==> config.mk <==
export PLATFORM = ihp-sg13g2
export DESIGN_NAME = fetch_line_assembler
export DESIGN_NICKNAME = d
export VERILOG_FILES = /design/src/rtl/banff_fetch_pkg.sv /design/src/rtl/fetch_line_buf.sv /design/src/rtl/fetch_line_assembler.sv
export SDC_FILE = /design/constraint.sdc
export NUM_CORES = 1
export LEC_CHECK = 0
export BUFFER_PORTS_ARGS = -buffer_cell sg13g2_buf_4
export CORE_MARGIN = 17
export CORE_UTILIZATION = 35
export CTS_BUF_LIST = sg13g2_buf_16
export DETAILED_ROUTE_END_ITERATION = 8
export HOLD_SLACK_MARGIN = 0.15
export MAX_ROUTING_LAYER = Metal4
export PLACE_DENSITY = 0.55
export SYNTH_ARGS = -nofsm -noshare
export SYNTH_HDL_FRONTEND = slang
export SYNTH_SLANG_ARGS = --single-unit
==> constraint.sdc <==
create_clock -name clock -period 5.2 [get_ports clock]
set_input_delay 0 -clock clock [delete_from_list [all_inputs] [get_ports clock]]
set_output_delay 0 -clock clock [all_outputs]
set_load 0.01 [all_outputs]
==> src/rtl/banff_fetch_pkg.sv <==
// Shared definitions for the fetch line assembler.
// State encoding, line geometry defaults and a log2 helper.
package banff_fetch_pkg;

    typedef enum logic [1:0] {
        IDLE    = 2'd0,
        FILL    = 2'd1,
        PRESENT = 2'd2,
        DRAIN   = 2'd3
    } fetch_state_e;

    localparam int DEF_WORD_WIDTH     = 32;
    localparam int DEF_WORDS_PER_LINE = 4;
    localparam int DEF_ADDR_WIDTH     = 32;

    // Ceiling log2; exact for the power-of-two sizes used here.
    function automatic int log2(input int value);
        int r;
        r = 0;
        for (int i = 0; i < 31; i++) begin
            if ((1 << i) < value) begin
                r = i + 1;
            end
        end
        return r;
    endfunction

endpackage

==> src/rtl/fetch_line_buf.sv <==
// Line storage for the fetch assembler.
// One word written per cycle by slot index; whole line read flat.
module fetch_line_buf
    import banff_fetch_pkg::*;
#(
    parameter int WORD_WIDTH     = DEF_WORD_WIDTH,
    parameter int WORDS_PER_LINE = DEF_WORDS_PER_LINE
) (
    input  logic                                 clock,
    input  logic                                 reset,
    input  logic                                 wr_en,
    input  logic [log2(WORDS_PER_LINE)-1:0]      wr_idx,
    input  logic [WORD_WIDTH-1:0]                wr_data,
    output logic [WORD_WIDTH*WORDS_PER_LINE-1:0] data
);

    logic [WORD_WIDTH-1:0] slots [WORDS_PER_LINE];

    // Slot storage; a write lands only in the addressed word.
    always_ff @(posedge clock or posedge reset) begin
        if (reset) begin
            for (int i = 0; i < WORDS_PER_LINE; i++) begin
                slots[i] <= '0;
            end
        end else if (wr_en) begin
            slots[wr_idx] <= wr_data;
        end
    end

    // Flatten slots so word k sits at bits [k*W +: W].
    always_comb begin
        data = '0;
        for (int k = 0; k < WORDS_PER_LINE; k++) begin
            data[k*WORD_WIDTH +: WORD_WIDTH] = slots[k];
        end
    end

endmodule

==> src/rtl/fetch_line_assembler.sv <==
// Builds one fetch line from critical-word-first word reads.
// Handles redirects, draining responses still in flight.
module fetch_line_assembler
    import banff_fetch_pkg::*;
#(
    parameter int WORD_WIDTH     = DEF_WORD_WIDTH,
    parameter int WORDS_PER_LINE = DEF_WORDS_PER_LINE,
    parameter int ADDR_WIDTH     = DEF_ADDR_WIDTH
) (
    input  logic                                 clock,
    input  logic                                 reset,
    input  logic                                 flush,
    input  logic                                 req_valid,
    output logic                                 req_ready,
    input  logic [ADDR_WIDTH-1:0]                req_addr,
    output logic                                 mem_req_valid,
    input  logic                                 mem_req_ready,
    output logic [ADDR_WIDTH-1:0]                mem_req_addr,
    input  logic                                 mem_rsp_valid,
    input  logic [WORD_WIDTH-1:0]                mem_rsp_data,
    output logic                                 line_valid,
    input  logic                                 line_ready,
    output logic [WORD_WIDTH*WORDS_PER_LINE-1:0] line_data,
    output logic [ADDR_WIDTH-1:0]                line_addr,
    output logic [log2(WORDS_PER_LINE)-1:0]      line_crit
);

    localparam int OFS  = log2(WORDS_PER_LINE);
    localparam int BOFS = log2(WORD_WIDTH / 8);
    localparam int CW   = OFS + 1;

    localparam logic [CW-1:0] FULL = CW'(WORDS_PER_LINE);
    localparam logic [CW-1:0] LAST = CW'(WORDS_PER_LINE - 1);
    localparam logic [CW-1:0] ONE  = CW'(1);

    // Byte offset bits covering one whole line.
    localparam logic [ADDR_WIDTH-1:0] LMASK =
        ADDR_WIDTH'((64'd1 << (OFS + BOFS)) - 64'd1);

    fetch_state_e state;
    fetch_state_e state_nx;

    logic [ADDR_WIDTH-1:0] base;
    logic [OFS-1:0]        crit;
    logic [CW-1:0]         iss_cnt;
    logic [CW-1:0]         rsp_cnt;
    logic [CW-1:0]         drain_cnt;
    logic [CW-1:0]         out_cnt;

    logic           accept;
    logic           issue;
    logic           in_fill;
    logic           rsp_fill;
    logic           rsp_last;
    logic [OFS-1:0] iss_slot;
    logic [OFS-1:0] rsp_slot;

    assign in_fill = (state == FILL);

    // Request side: closed to new work while flushing.
    assign req_ready = (state == IDLE) && !flush;
    assign accept    = req_valid && req_ready;

    // Word issue: slots wrap inside the line from the critical word.
    assign iss_slot      = crit + iss_cnt[OFS-1:0];
    assign mem_req_valid = in_fill && (iss_cnt < FULL);
    assign mem_req_addr  = base + (ADDR_WIDTH'(iss_slot) << BOFS);
    assign issue         = mem_req_valid && mem_req_ready;

    // Responses arrive in issue order, so they follow the same wrap.
    assign rsp_slot = crit + rsp_cnt[OFS-1:0];
    assign rsp_fill = in_fill && mem_rsp_valid && !flush;
    assign rsp_last = mem_rsp_valid && (rsp_cnt == LAST);

    // Words still owed by memory if the line is abandoned now.
    assign out_cnt = iss_cnt + CW'(issue) - rsp_cnt - CW'(mem_rsp_valid);

    assign line_valid = (state == PRESENT);
    assign line_addr  = base;
    assign line_crit  = crit;

    fetch_line_buf #(
        .WORD_WIDTH    (WORD_WIDTH),
        .WORDS_PER_LINE(WORDS_PER_LINE)
    ) u_buf (
        .clock  (clock),
        .reset  (reset),
        .wr_en  (rsp_fill),
        .wr_idx (rsp_slot),
        .wr_data(mem_rsp_data),
        .data   (line_data)
    );

    // State register.
    always_ff @(posedge clock or posedge reset) begin
        if (reset) begin
            state <= IDLE;
        end else begin
            state <= state_nx;
        end
    end

    // Next state; flush overrides every other transition.
    always_comb begin
        state_nx = state;
        unique case (state)
            IDLE: begin
                if (accept) begin
                    state_nx = FILL;
                end
            end
            FILL: begin
                if (flush) begin
                    state_nx = (out_cnt != '0) ? DRAIN : IDLE;
                end else if (rsp_last) begin
                    state_nx = PRESENT;
                end
            end
            PRESENT: begin
                if (flush || line_ready) begin
                    state_nx = IDLE;
                end
            end
            DRAIN: begin
                if (drain_cnt == '0) begin
                    state_nx = IDLE;
                end else if (mem_rsp_valid && drain_cnt == ONE) begin
                    state_nx = IDLE;
                end
            end
            default: state_nx = IDLE;
        endcase
    end

    // Line base and critical offset, captured at request accept.
    always_ff @(posedge clock or posedge reset) begin
        if (reset) begin
            base <= '0;
            crit <= '0;
        end else if (accept) begin
            base <= req_addr & ~LMASK;
            crit <= req_addr[BOFS +: OFS];
        end
    end

    // Issue and response counters for the line being filled.
    always_ff @(posedge clock or posedge reset) begin
        if (reset) begin
            iss_cnt <= '0;
            rsp_cnt <= '0;
        end else if (accept) begin
            iss_cnt <= '0;
            rsp_cnt <= '0;
        end else if (in_fill && !flush) begin
            if (issue) begin
                iss_cnt <= iss_cnt + ONE;
            end
            if (mem_rsp_valid) begin
                rsp_cnt <= rsp_cnt + ONE;
            end
        end
    end

    // Outstanding responses to swallow after a redirect.
    always_ff @(posedge clock or posedge reset) begin
        if (reset) begin
            drain_cnt <= '0;
        end else if (in_fill && flush) begin
            drain_cnt <= out_cnt;
        end else if (state == DRAIN && mem_rsp_valid && drain_cnt != '0) begin
            drain_cnt <= drain_cnt - ONE;
        end
    end

`ifndef SYNTHESIS
    // Flag responses that no fill or drain is waiting for.
    always @(posedge clock) begin
        if (!reset && mem_rsp_valid &&
            (state == IDLE || state == PRESENT)) begin
            $error("fetch_line_assembler: unexpected mem response");
        end
    end
`endif

endmodule

==> results of run 1 <==
-- flip-flops by register name (all words and copies together) (netlist names) --
| signal | count |
|---|---|
| u_buf.data | 128 |
| line_addr | 28 |
| drain_cnt | 3 |
| iss_cnt | 3 |
| rsp_cnt | 3 |
| line_crit | 2 |
| state | 2 |
-- kinds of logic (layout without fill, tap and decap cells) --
group	count (synthesis)	after routing	share of synthesized area, %
compound gates	22	22	1.731
xor+xnor	18	18	1.994
buf+inv	72	448	6.897
flops	169	169	63.19
mux	159	159	22.02
other cells	1	6	0.05539
simple gates	58	58	4.113
-- Yosys cell counts (5+ instances only) --
library cell,instances,area (µm²)
sg13g2_nor2_1,18,130.6
sg13g2_nor3_1,5,45.36
sg13g2_a21oi_1,5,45.36
sg13g2_xnor2_1,14,203.2
sg13g2_inv_1,7,38.10
sg13g2_mux2_1,159,2885
sg13g2_o21ai_1,11,99.79
sg13g2_dfrbpq_1,169,8279
sg13g2_nand2_1,6,43.55
sg13g2_buf_8,11,259.5
sg13g2_buf_4,7,101.6
sg13g2_buf_1,37,268.5
-- through the flow --
stage	std cells	hold WS, ns
finish	880	0.2890
global route	880	0.2390
CTS	880	0.2660
detailed placement	750	0.1969
global placement	750	0.1932
floorplan	504	0.1173
-- worst min-delay path by stage --
stage                                 endpoint  slack, ns             from
global placement          state[0]$_DFFE_PP0P_       0.19        req_valid
finish                line_addr[9]$_DFFE_PP0P_       0.29      req_addr[9]
detailed placement   line_addr[19]$_DFFE_PP0P_       0.20     req_addr[19]
CTS                  line_addr[30]$_DFFE_PP0P_       0.27     req_addr[30]
floorplan                            req_ready       0.12            flush
global route        u_buf.data[37]$_DFFE_PP0P_       0.24  mem_rsp_data[5]
-- power by group --
part	internal, mW	switching (mW)
combinational	1.09	0.608
sequential	2.61	0.300
clock	1.37	0.505
-- timing repair --
action / 4_1_cts / 5_1_grt
setup buffers: 0 / 0
hold endpoints to repair: 171 / 0
hold buffers: 72 / 0
-- critical path: stages (launching register included) --
cell and delay, ns:
sg13g2_dfrbpq_1 0.27, sg13g2_xnor2_1 0.19, sg13g2_nor2_1 0.08, sg13g2_o21ai_1 0.36
sg13g2_buf_1 0.34, sg13g2_buf_1 0.31, sg13g2_mux2_1 0.22
-- metal layers --
metal / part of all wire (%) / track usage [%]
Metal2: 49 / 16.96
Metal5: 0 / -
Metal4: 0.30 / 0
Metal3: 51 / 13.76
-- final cells by class --
type,count,area (µm²),share of cell area [%]
sequential,169,8279,41.69
timing repair buffer,381,5298,26.68
multi-input combinational,257,3912,19.70
clock buffer,49,2223,11.19
inverter,9,56.25,0.2832
clock inverter,9,48.99,0.2467
tie,6,43.55,0.2193
-- layout by cell type, fill, tap and decap left out, types with 2 or more instances in the layout --
cell type             instances
sg13g2_nand2_2                3
sg13g2_nor2_2                 3
sg13g2_and2_1                 3
sg13g2_nand4_1                2
sg13g2_nor2_1                18
sg13g2_nand2b_1               3
sg13g2_dlygate4sd3_1         72
sg13g2_xnor2_1               14
sg13g2_a221oi_1               4
sg13g2_buf_4                259
sg13g2_a21oi_1                5
sg13g2_buf_16                49
sg13g2_xor2_1                 4
sg13g2_nand2_1                6
sg13g2_inv_1                 16
sg13g2_buf_1                 50
sg13g2_nor3_1                 5
sg13g2_nor2b_2                2
sg13g2_mux2_1               159
sg13g2_dfrbpq_1             169
sg13g2_nand3_1                4
sg13g2_o21ai_1               11
sg13g2_tielo                  6
==> flow_summary.yaml, run 1 <==
outcome:
  status: "finished with violations"
  violations: "fanout limit"
critical_path:
  worst_r2r_endpoint: "u_buf.data[13]$_DFFE_PP0P_"
  crit_path_max_fanout: 8
  arrival_ns: 2.06
  crit_type: "flop to flop"
  worst-endpoint-required_ns: 5.37
  r2r-start: "rsp_cnt[1]$_DFFE_PP0P_"
  worstSetupStartpointType: "flop"
  critical_path.endpoint: "u_buf.data[13]$_DFFE_PP0P_"
  logic_depth_of_the_worst_register_to_register_path: 6
  crit_path_end_kind: "flop"
  regToRegSetupSlack_ns: 3.31
  timing.critical_path.from: "rsp_cnt[1]$_DFFE_PP0P_"
synthesis:
  yosysWarningCount: 1
  yosys_register_bits: 169
  synth_ff_type: "sg13g2_dfrbpq_1"
  syn-cell-area_um2: 13100
  synth.yosys.seq_area_share_pct: 63.19
  syn-mean-instance-area_um2: 26.26
  synth.lib_cells_used.distinct: 37
  post_synth_inst_count: 499
timing:
  max_slew.worst_pin.slew_ns: 0.5228
  timing.slew.headroom_pct: 79.15
  drv_fanout: 1
  setup_viol: 0
  final_critical_path_setup_slack_ns: 3.307
  minimum_clock_period_after_layout_ns: 1.893
  setup-tns-final_ns: 0
  rsz0062_at_grt: "no"
  timing.final.hold_violations: 0
  timing.fmax_mhz: 528.2
  final_worst_clock_skew_ns: 0.01790
  final_min_period_over_clock_period_pct: 36.41
  final-max-slew-violation-count: 0
clock_tree:
  ctsRootBufferMaster: "sg13g2_buf_16"
  clock_sink_count: 169
  clock_tree.buffer_depth: 3
  post_cts_resize_count: 0
  clkLatencyLatePin_ns: 0.30
  clk_pin_slew_ns: 0.02
  clock_tree_from_tritoncts: "done"
  h_tree_level_count: 5
  tritoncts.num_buffers: 49
die:
  num_tap_cells: 0
  die_area_um2: 51740
  placement_rows: 50
  ioPinCount: 268
  initial_core_util_pct: 35.93
  coreArea_um2: 36470
  die_y_um: 227.5
  die_w_um: 227.5
routing:
  drt-wirelength-per-cell_um: 33.53
  wirelength_um: 29510
  drc: 0
  via_density_per_instance: 5.538
  vias: 4873
  routedLengthmetal2_um: 14420
  final_antenna_net_count: 0
  metal3_wirelength_um: 15000
  routed-wl-metal4_um: 88
  dr.first_iter.drc_count: 140
  drtPass1Iterations: 4
layout:
  antenna_cells_inserted: 0
  flow.area_growth_from_synthesis_pct: 51.59
  final_core_utilization_pct: 54.46
  final_net_count: 944
  number_of_inserted_filler_cells_in_the_final_layout: 1821
  proportion_of_layout_cells_with_a_drive_suffix_above_1_pct: 36.48
  final_non_filler_cell_area_um2: 19860
place:
  routabilityCongestion: 0.7855
  pre_cts_slack_ns: 3.209
  place_hpwl_um: 22890
  port_buffers: 259
  placed_cell_area_um2: 16410
global_route:
  number_of_global_route_vias_before_repair: 5693
  wire_length_of_the_first_global_routing_pass_um: 44220
  leftover_overflow_at_the_end_of_global_routing: 0
  antenna_found_initial: 0
  grt_start_max_net_pins: 17
  grt.total_usage_pct: 10.53
pwr:
  post-layout-total-power_mw: 6.483
  p_leak_nw: 1265
  power_per_cell_area_nw_per_um2: 326.4
  vdd_ir_drop_max_uv: 3070
job:
  maxCapViolations: 0
worst_hold_path:
  worst_hold_path_type: "primary input to flop"
  worst_hold_path.num_cells: 3
No activity file was read; power rests on OpenSTA's default activity.
==> run 2, diff against run 1 <==
Settings changed: PLACE_DENSITY 0.55 to 0.58.
Clock period 5.2 ns to 1.54 ns, I/O delays scaled along.
==> flow_summary.yaml, run 2 (same netlist as run 1, synthesis figures left out) <==
routing:
  via_density_per_instance: 5.544
  routedLengthmetal2_um: 15650
  vias: 4967
  final_antenna_net_count: 0
  wirelength_um: 30580
  routed-wl-metal4_um: 98
  drtPass1Iterations: 4
  drc: 0
  drt-wirelength-per-cell_um: 34.12
  metal3_wirelength_um: 14820
  dr.first_iter.drc_count: 153
timing:
  timing.final.hold_violations: 0
  minimum_clock_period_after_layout_ns: 1.400
  timing.slew.headroom_pct: 89.65
  drv_fanout: 1
  timing.fmax_mhz: 714.3
  final_min_period_over_clock_period_pct: 90.91
  finalHoldWorstSlack_ns: 0.2911
  rsz0062_at_grt: "no"
  final_critical_path_setup_slack_ns: 0.1399
  final_worst_clock_skew_ns: 0.004656
  max_slew.worst_pin.slew_ns: 0.2596
  setup-tns-final_ns: 0
  final-max-slew-violation-count: 0
  setup_viol: 0
place:
  routabilityCongestion: 0.7942
  port_buffers: 259
  pre_cts_slack_ns: 0.1901
  place_hpwl_um: 22960
layout:
  final_core_utilization_pct: 55.23
  number_of_inserted_filler_cells_in_the_final_layout: 1767
  layout_commonest_cell: "sg13g2_buf_4"
  flow.area_growth_from_synthesis_pct: 53.73
  largest_register_ffs: 128
  mostFrequentLayoutCells: "sg13g2_buf_4, sg13g2_dfrbpq_1, sg13g2_mux2_1"
  proportion_of_layout_cells_with_a_drive_suffix_above_1_pct: 38.06
  antenna_cells_inserted: 0
  final_net_count: 960
critical_path:
  r2r-start: "state[0]$_DFFE_PP0P_"
  critical_path.endpoint: "line_crit[1]$_DFFE_PP0P_"
  worstSetupStartpointType: "flop"
  crit_path_max_fanout: 8
  worst-endpoint-required_ns: 1.71
  crit_type: "flop to flop"
  worst_r2r_endpoint: "line_crit[1]$_DFFE_PP0P_"
  logic_depth_of_the_worst_register_to_register_path: 4
  arrival_ns: 1.57
  timing.critical_path.from: "state[0]$_DFFE_PP0P_"
  regToRegSetupSlack_ns: 0.14
  crit_path_end_kind: "flop"
die:
  initial_core_util_pct: 35.93
  die_y_um: 227.5
  ioPinCount: 268
  die_w_um: 227.5
  die_area_um2: 51740
  coreArea_um2: 36470
  num_tap_cells: 0
  placement_rows: 50
outcome:
  status: "finished with violations"
  violations: "fanout limit"
clock_tree:
  post_cts_resize_count: 0
  h_tree_level_count: 5
  ctsRootBufferMaster: "sg13g2_buf_16"
  clock_tree_from_tritoncts: "done"
  clock_tree.buffer_depth: 3
  clk_pin_slew_ns: 0.02
  tritoncts.num_buffers: 49
  clock_sink_count: 169
  clkLatencyLatePin_ns: 0.29
job:
  maxCapViolations: 0
global_route:
  grt_start_max_net_pins: 17
  leftover_overflow_at_the_end_of_global_routing: 0
  number_of_global_route_vias_before_repair: 5823
  antenna_found_initial: 0
  wire_length_of_the_first_global_routing_pass_um: 45400
  grt.total_usage_pct: 10.78
worst_hold_path:
  worst_hold_path_type: "primary input to flop"
  timing.hold.worst.start: "req_addr[26]"
pwr:
  power_per_cell_area_nw_per_um2: 1094
  post-layout-total-power_mw: 22.04
  p_leak_nw: 1259
  vdd_ir_drop_max_uv: 10680
run 2: cell types whose count changed in the layout (fill, tap and decap cells not counted), sizes merged:
cell / change
buf: +12
dlygate4sd3: +4
run 2: worst max-delay path, cell delays in order (launching register included):
cell                  delay [ns]
sg13g2_dfrbpq_1             0.23
sg13g2_nor3_1               0.25
sg13g2_and2_1               0.24
sg13g2_mux2_1               0.19
sg13g2_dlygate4sd3_1        0.37
run 2: stage by stage:
step,area [µm²],std cells
2_1_floorplan,13140,504
5_1_grt,20140,896
6_report,20140,896
3_5_place_dp,16610,760
4_1_cts,20130,894
3_3_place_gp,16610,759
run 2: final cells by class:
type	count	area, µm²	area share [%]
Tie cell	6	43.55	0.2162
Sequential cell	169	8279	41.10
Timing Repair Buffer	397	5574	27.67
Clock buffer	49	2223	11.04
Inverter	9	61.69	0.3063
Multi-Input combinational cell	257	3912	19.42
Clock inverter	9	48.99	0.2432
run 2: what timing repair did:
item	4_1_cts	5_1_grt
endpoints found under the hold margin	180	0
endpoints found under the setup margin	0	1
hold buffers	76	0
setup buffers	0	2
run 2: worst min path at each step:
stage | end | slack (ns) | depth (start not counted)
floorplan | req_ready | 0.12 | 2
global placement | line_addr[22]$_DFFE_PP0P_ | 0.19 | 2
detailed placement | line_addr[26]$_DFFE_PP0P_ | 0.20 | 2
CTS | u_buf.data[35]$_DFFE_PP0P_ | 0.26 | 3
global route | u_buf.data[0]$_DFFE_PP0P_ | 0.26 | 3
finish | line_addr[26]$_DFFE_PP0P_ | 0.29 | 3
run 2: layer usage:
layer   vias to the layer above  part of all wire, %  global-route usage [%]
Metal2                     2342                   51                   17.93
Metal4                        0                 0.32                       0
Metal3                       16                   48                   13.63
Metal5                        -                    0                       -
Metal1                     2609                    -                       -
run 2: where the power goes:
part	switching (mW)	total [mW]	internal (mW)
sequential	1.04	9.84	8.81
clock	1.71	6.33	4.62
combinational	2.08	5.87	3.78
total	4.83	22.0	17.2
==> run 3, diff against run 2 <==
Settings changed: REMOVE_ABC_BUFFERS set to 1.
==> flow_summary.yaml, run 3 (same netlist as run 1, synthesis figures left out) <==
outcome:
  status: "finished with violations"
  violations: "fanout limit"
die:
  initial_core_util_pct: 35.93
  die_y_um: 227.5
  num_tap_cells: 0
  coreArea_um2: 36470
  placement_rows: 50
  die_area_um2: 51740
  ioPinCount: 268
  die_w_um: 227.5
timing:
  final_min_period_over_clock_period_pct: 89.50
  timing.final.hold_violations: 0
  drv_fanout: 1
  final_critical_path_setup_slack_ns: 0.1617
  final-max-slew-violation-count: 0
  timing.fmax_mhz: 725.5
  final_worst_clock_skew_ns: 0.005614
  rsz0062_at_grt: "no"
  timing.slew.headroom_pct: 86.67
  finalHoldWorstSlack_ns: 0.2259
  minimum_clock_period_after_layout_ns: 1.378
  max_slew.worst_pin.slew_ns: 0.3342
  setup_viol: 0
clock_tree:
  clk_pin_slew_ns: 0.02
  ctsRootBufferMaster: "sg13g2_buf_16"
  tritoncts.num_buffers: 49
  clock_sink_count: 169
  h_tree_level_count: 5
  cts.repair_timing.setup_buffer_count: 0
  clock_tree_from_tritoncts: "done"
  clock_tree.buffer_depth: 3
  clkLatencyLatePin_ns: 0.29
layout:
  antenna_cells_inserted: 0
  layout_commonest_cell: "sg13g2_buf_4"
  largest_register_ffs: 128
  final_net_count: 956
  final_non_filler_cell_area_um2: 20150
  mostFrequentLayoutCells: "sg13g2_buf_4, sg13g2_dfrbpq_1, sg13g2_mux2_1"
  proportion_of_layout_cells_with_a_drive_suffix_above_1_pct: 39.13
  flow.area_growth_from_synthesis_pct: 53.80
  final_core_utilization_pct: 55.25
critical_path:
  worst_r2r_endpoint: "line_crit[1]$_DFFE_PP0P_"
  crit_path_end_kind: "flop"
  worstSetupStartpointType: "flop"
  regToRegSetupSlack_ns: 0.16
  timing.critical_path.from: "state[0]$_DFFE_PP0P_"
  critical-path-max-stage-delay_ns: 0.38
  critical_path.endpoint: "line_crit[1]$_DFFE_PP0P_"
  crit_type: "flop to flop"
  r2r-start: "state[0]$_DFFE_PP0P_"
  timing.critical_path.slowest_stage_cell: "sg13g2_dlygate4sd3_1"
  critical_path.cell_chain: "nor3_1, and2_2, mux2_1, dlygate4sd3_1"
  arrival_ns: 1.54
  worst-endpoint-required_ns: 1.70
  logic_depth_of_the_worst_register_to_register_path: 4
  crit_path_max_fanout: 8
routing:
  final_antenna_net_count: 0
  via_density_per_instance: 5.623
  drt-wirelength-per-cell_um: 34.93
  dr.first_iter.drc_count: 153
  wirelength_um: 31160
  vias: 5016
  drc: 0
  drtPass1Iterations: 4
worst_hold_path:
  worst_hold_path_type: "primary input to async pin"
job:
  maxCapViolations: 0
place:
  port_buffers: 259
  place_hpwl_um: 23640
  placed_cell_area_um2: 16750
  routabilityCongestion: 0.7964
  pre_cts_slack_ns: 0.1650
global_route:
  grt_start_max_net_pins: 17
  wire_length_of_the_first_global_routing_pass_um: 46710
  leftover_overflow_at_the_end_of_global_routing: 0
  number_of_global_route_vias_before_repair: 5888
  grt.total_usage_pct: 11.10
  antenna_found_initial: 0
pwr:
  power_per_cell_area_nw_per_um2: 1094
  post-layout-total-power_mw: 22.04
  p_leak_nw: 1260
  vdd_ir_drop_max_uv: 16500
==> run 3: cell types whose count changed in the layout (fill, tap and decap cells not counted), sizes merged <==
cell / delta
buf: +3
dlygate4sd3: -7
==> run 3: through the flow <==
stage	cells	setup TNS, ns
global route	892	0
global placement	763	0
floorplan	441	-299.53
detailed placement	765	0
CTS	892	0
finish	892	0
==> run 3: what timing repair did <==
| item | CTS | global route |
|---|---|---|
| hold buffers | 69 | 0 |
| endpoints found under the hold margin | 169 | 0 |
| resized for setup | 0 | 1 |
| endpoints found under the setup margin | 0 | 1 |
==> run 3: how the worst min path moves through the flow <==
stage            startpoint                    endpoint  slack, ns  depth (start not counted)
6_report              reset  u_buf.data[85]$_DFFE_PP0P_       0.23                          3
5_1_grt        req_addr[15]   line_addr[15]$_DFFE_PP0P_       0.26                          3
4_1_cts               reset  u_buf.data[85]$_DFFE_PP0P_       0.27                          3
3_5_place_dp    req_addr[5]    line_addr[5]$_DFFE_PP0P_       0.20                          2
3_3_place_gp   req_addr[23]   line_addr[23]$_DFFE_PP0P_       0.20                          2
2_1_floorplan         flush                   req_ready       0.05                          1
==> run 3: worst max-delay path: cells and delay by family (launching register included) <==
family | cells | cell delay (ns)
buffers and inverters | 1 | 0.38
muxes | 1 | 0.18
and+or+nand+nor | 2 | 0.46
DFF | 1 | 0.23
==> run 3: cell type report <==
type | count | area [µm²]
repair buffers | 393 | 5587
clock buffers | 49 | 2223
inverters | 9 | 56.25
multi-input cells | 257 | 3914
flip-flops and latches | 169 | 8279
fillers | 1763 | 16320
clock inverters | 9 | 48.99
tie cells | 6 | 43.55
==> run 3: routing by layer <==
layer | global-route usage [%] | vias to the layer above | wire (µm)
Metal2 | 17.67 | 2389 | 15030
Metal1 | - | 2604 | -
Metal3 | 14.66 | 23 | 16030
Metal4 | 0 | 0 | 96
Metal5 | - | - | 0
==> run 3: power breakdown <==
group	internal [mW]	total (mW)	switching, mW
clock network	4.62	6.35	1.73
registers	8.81	9.82	1.01
logic	3.72	5.88	2.16
total	17.2	22.0	4.89
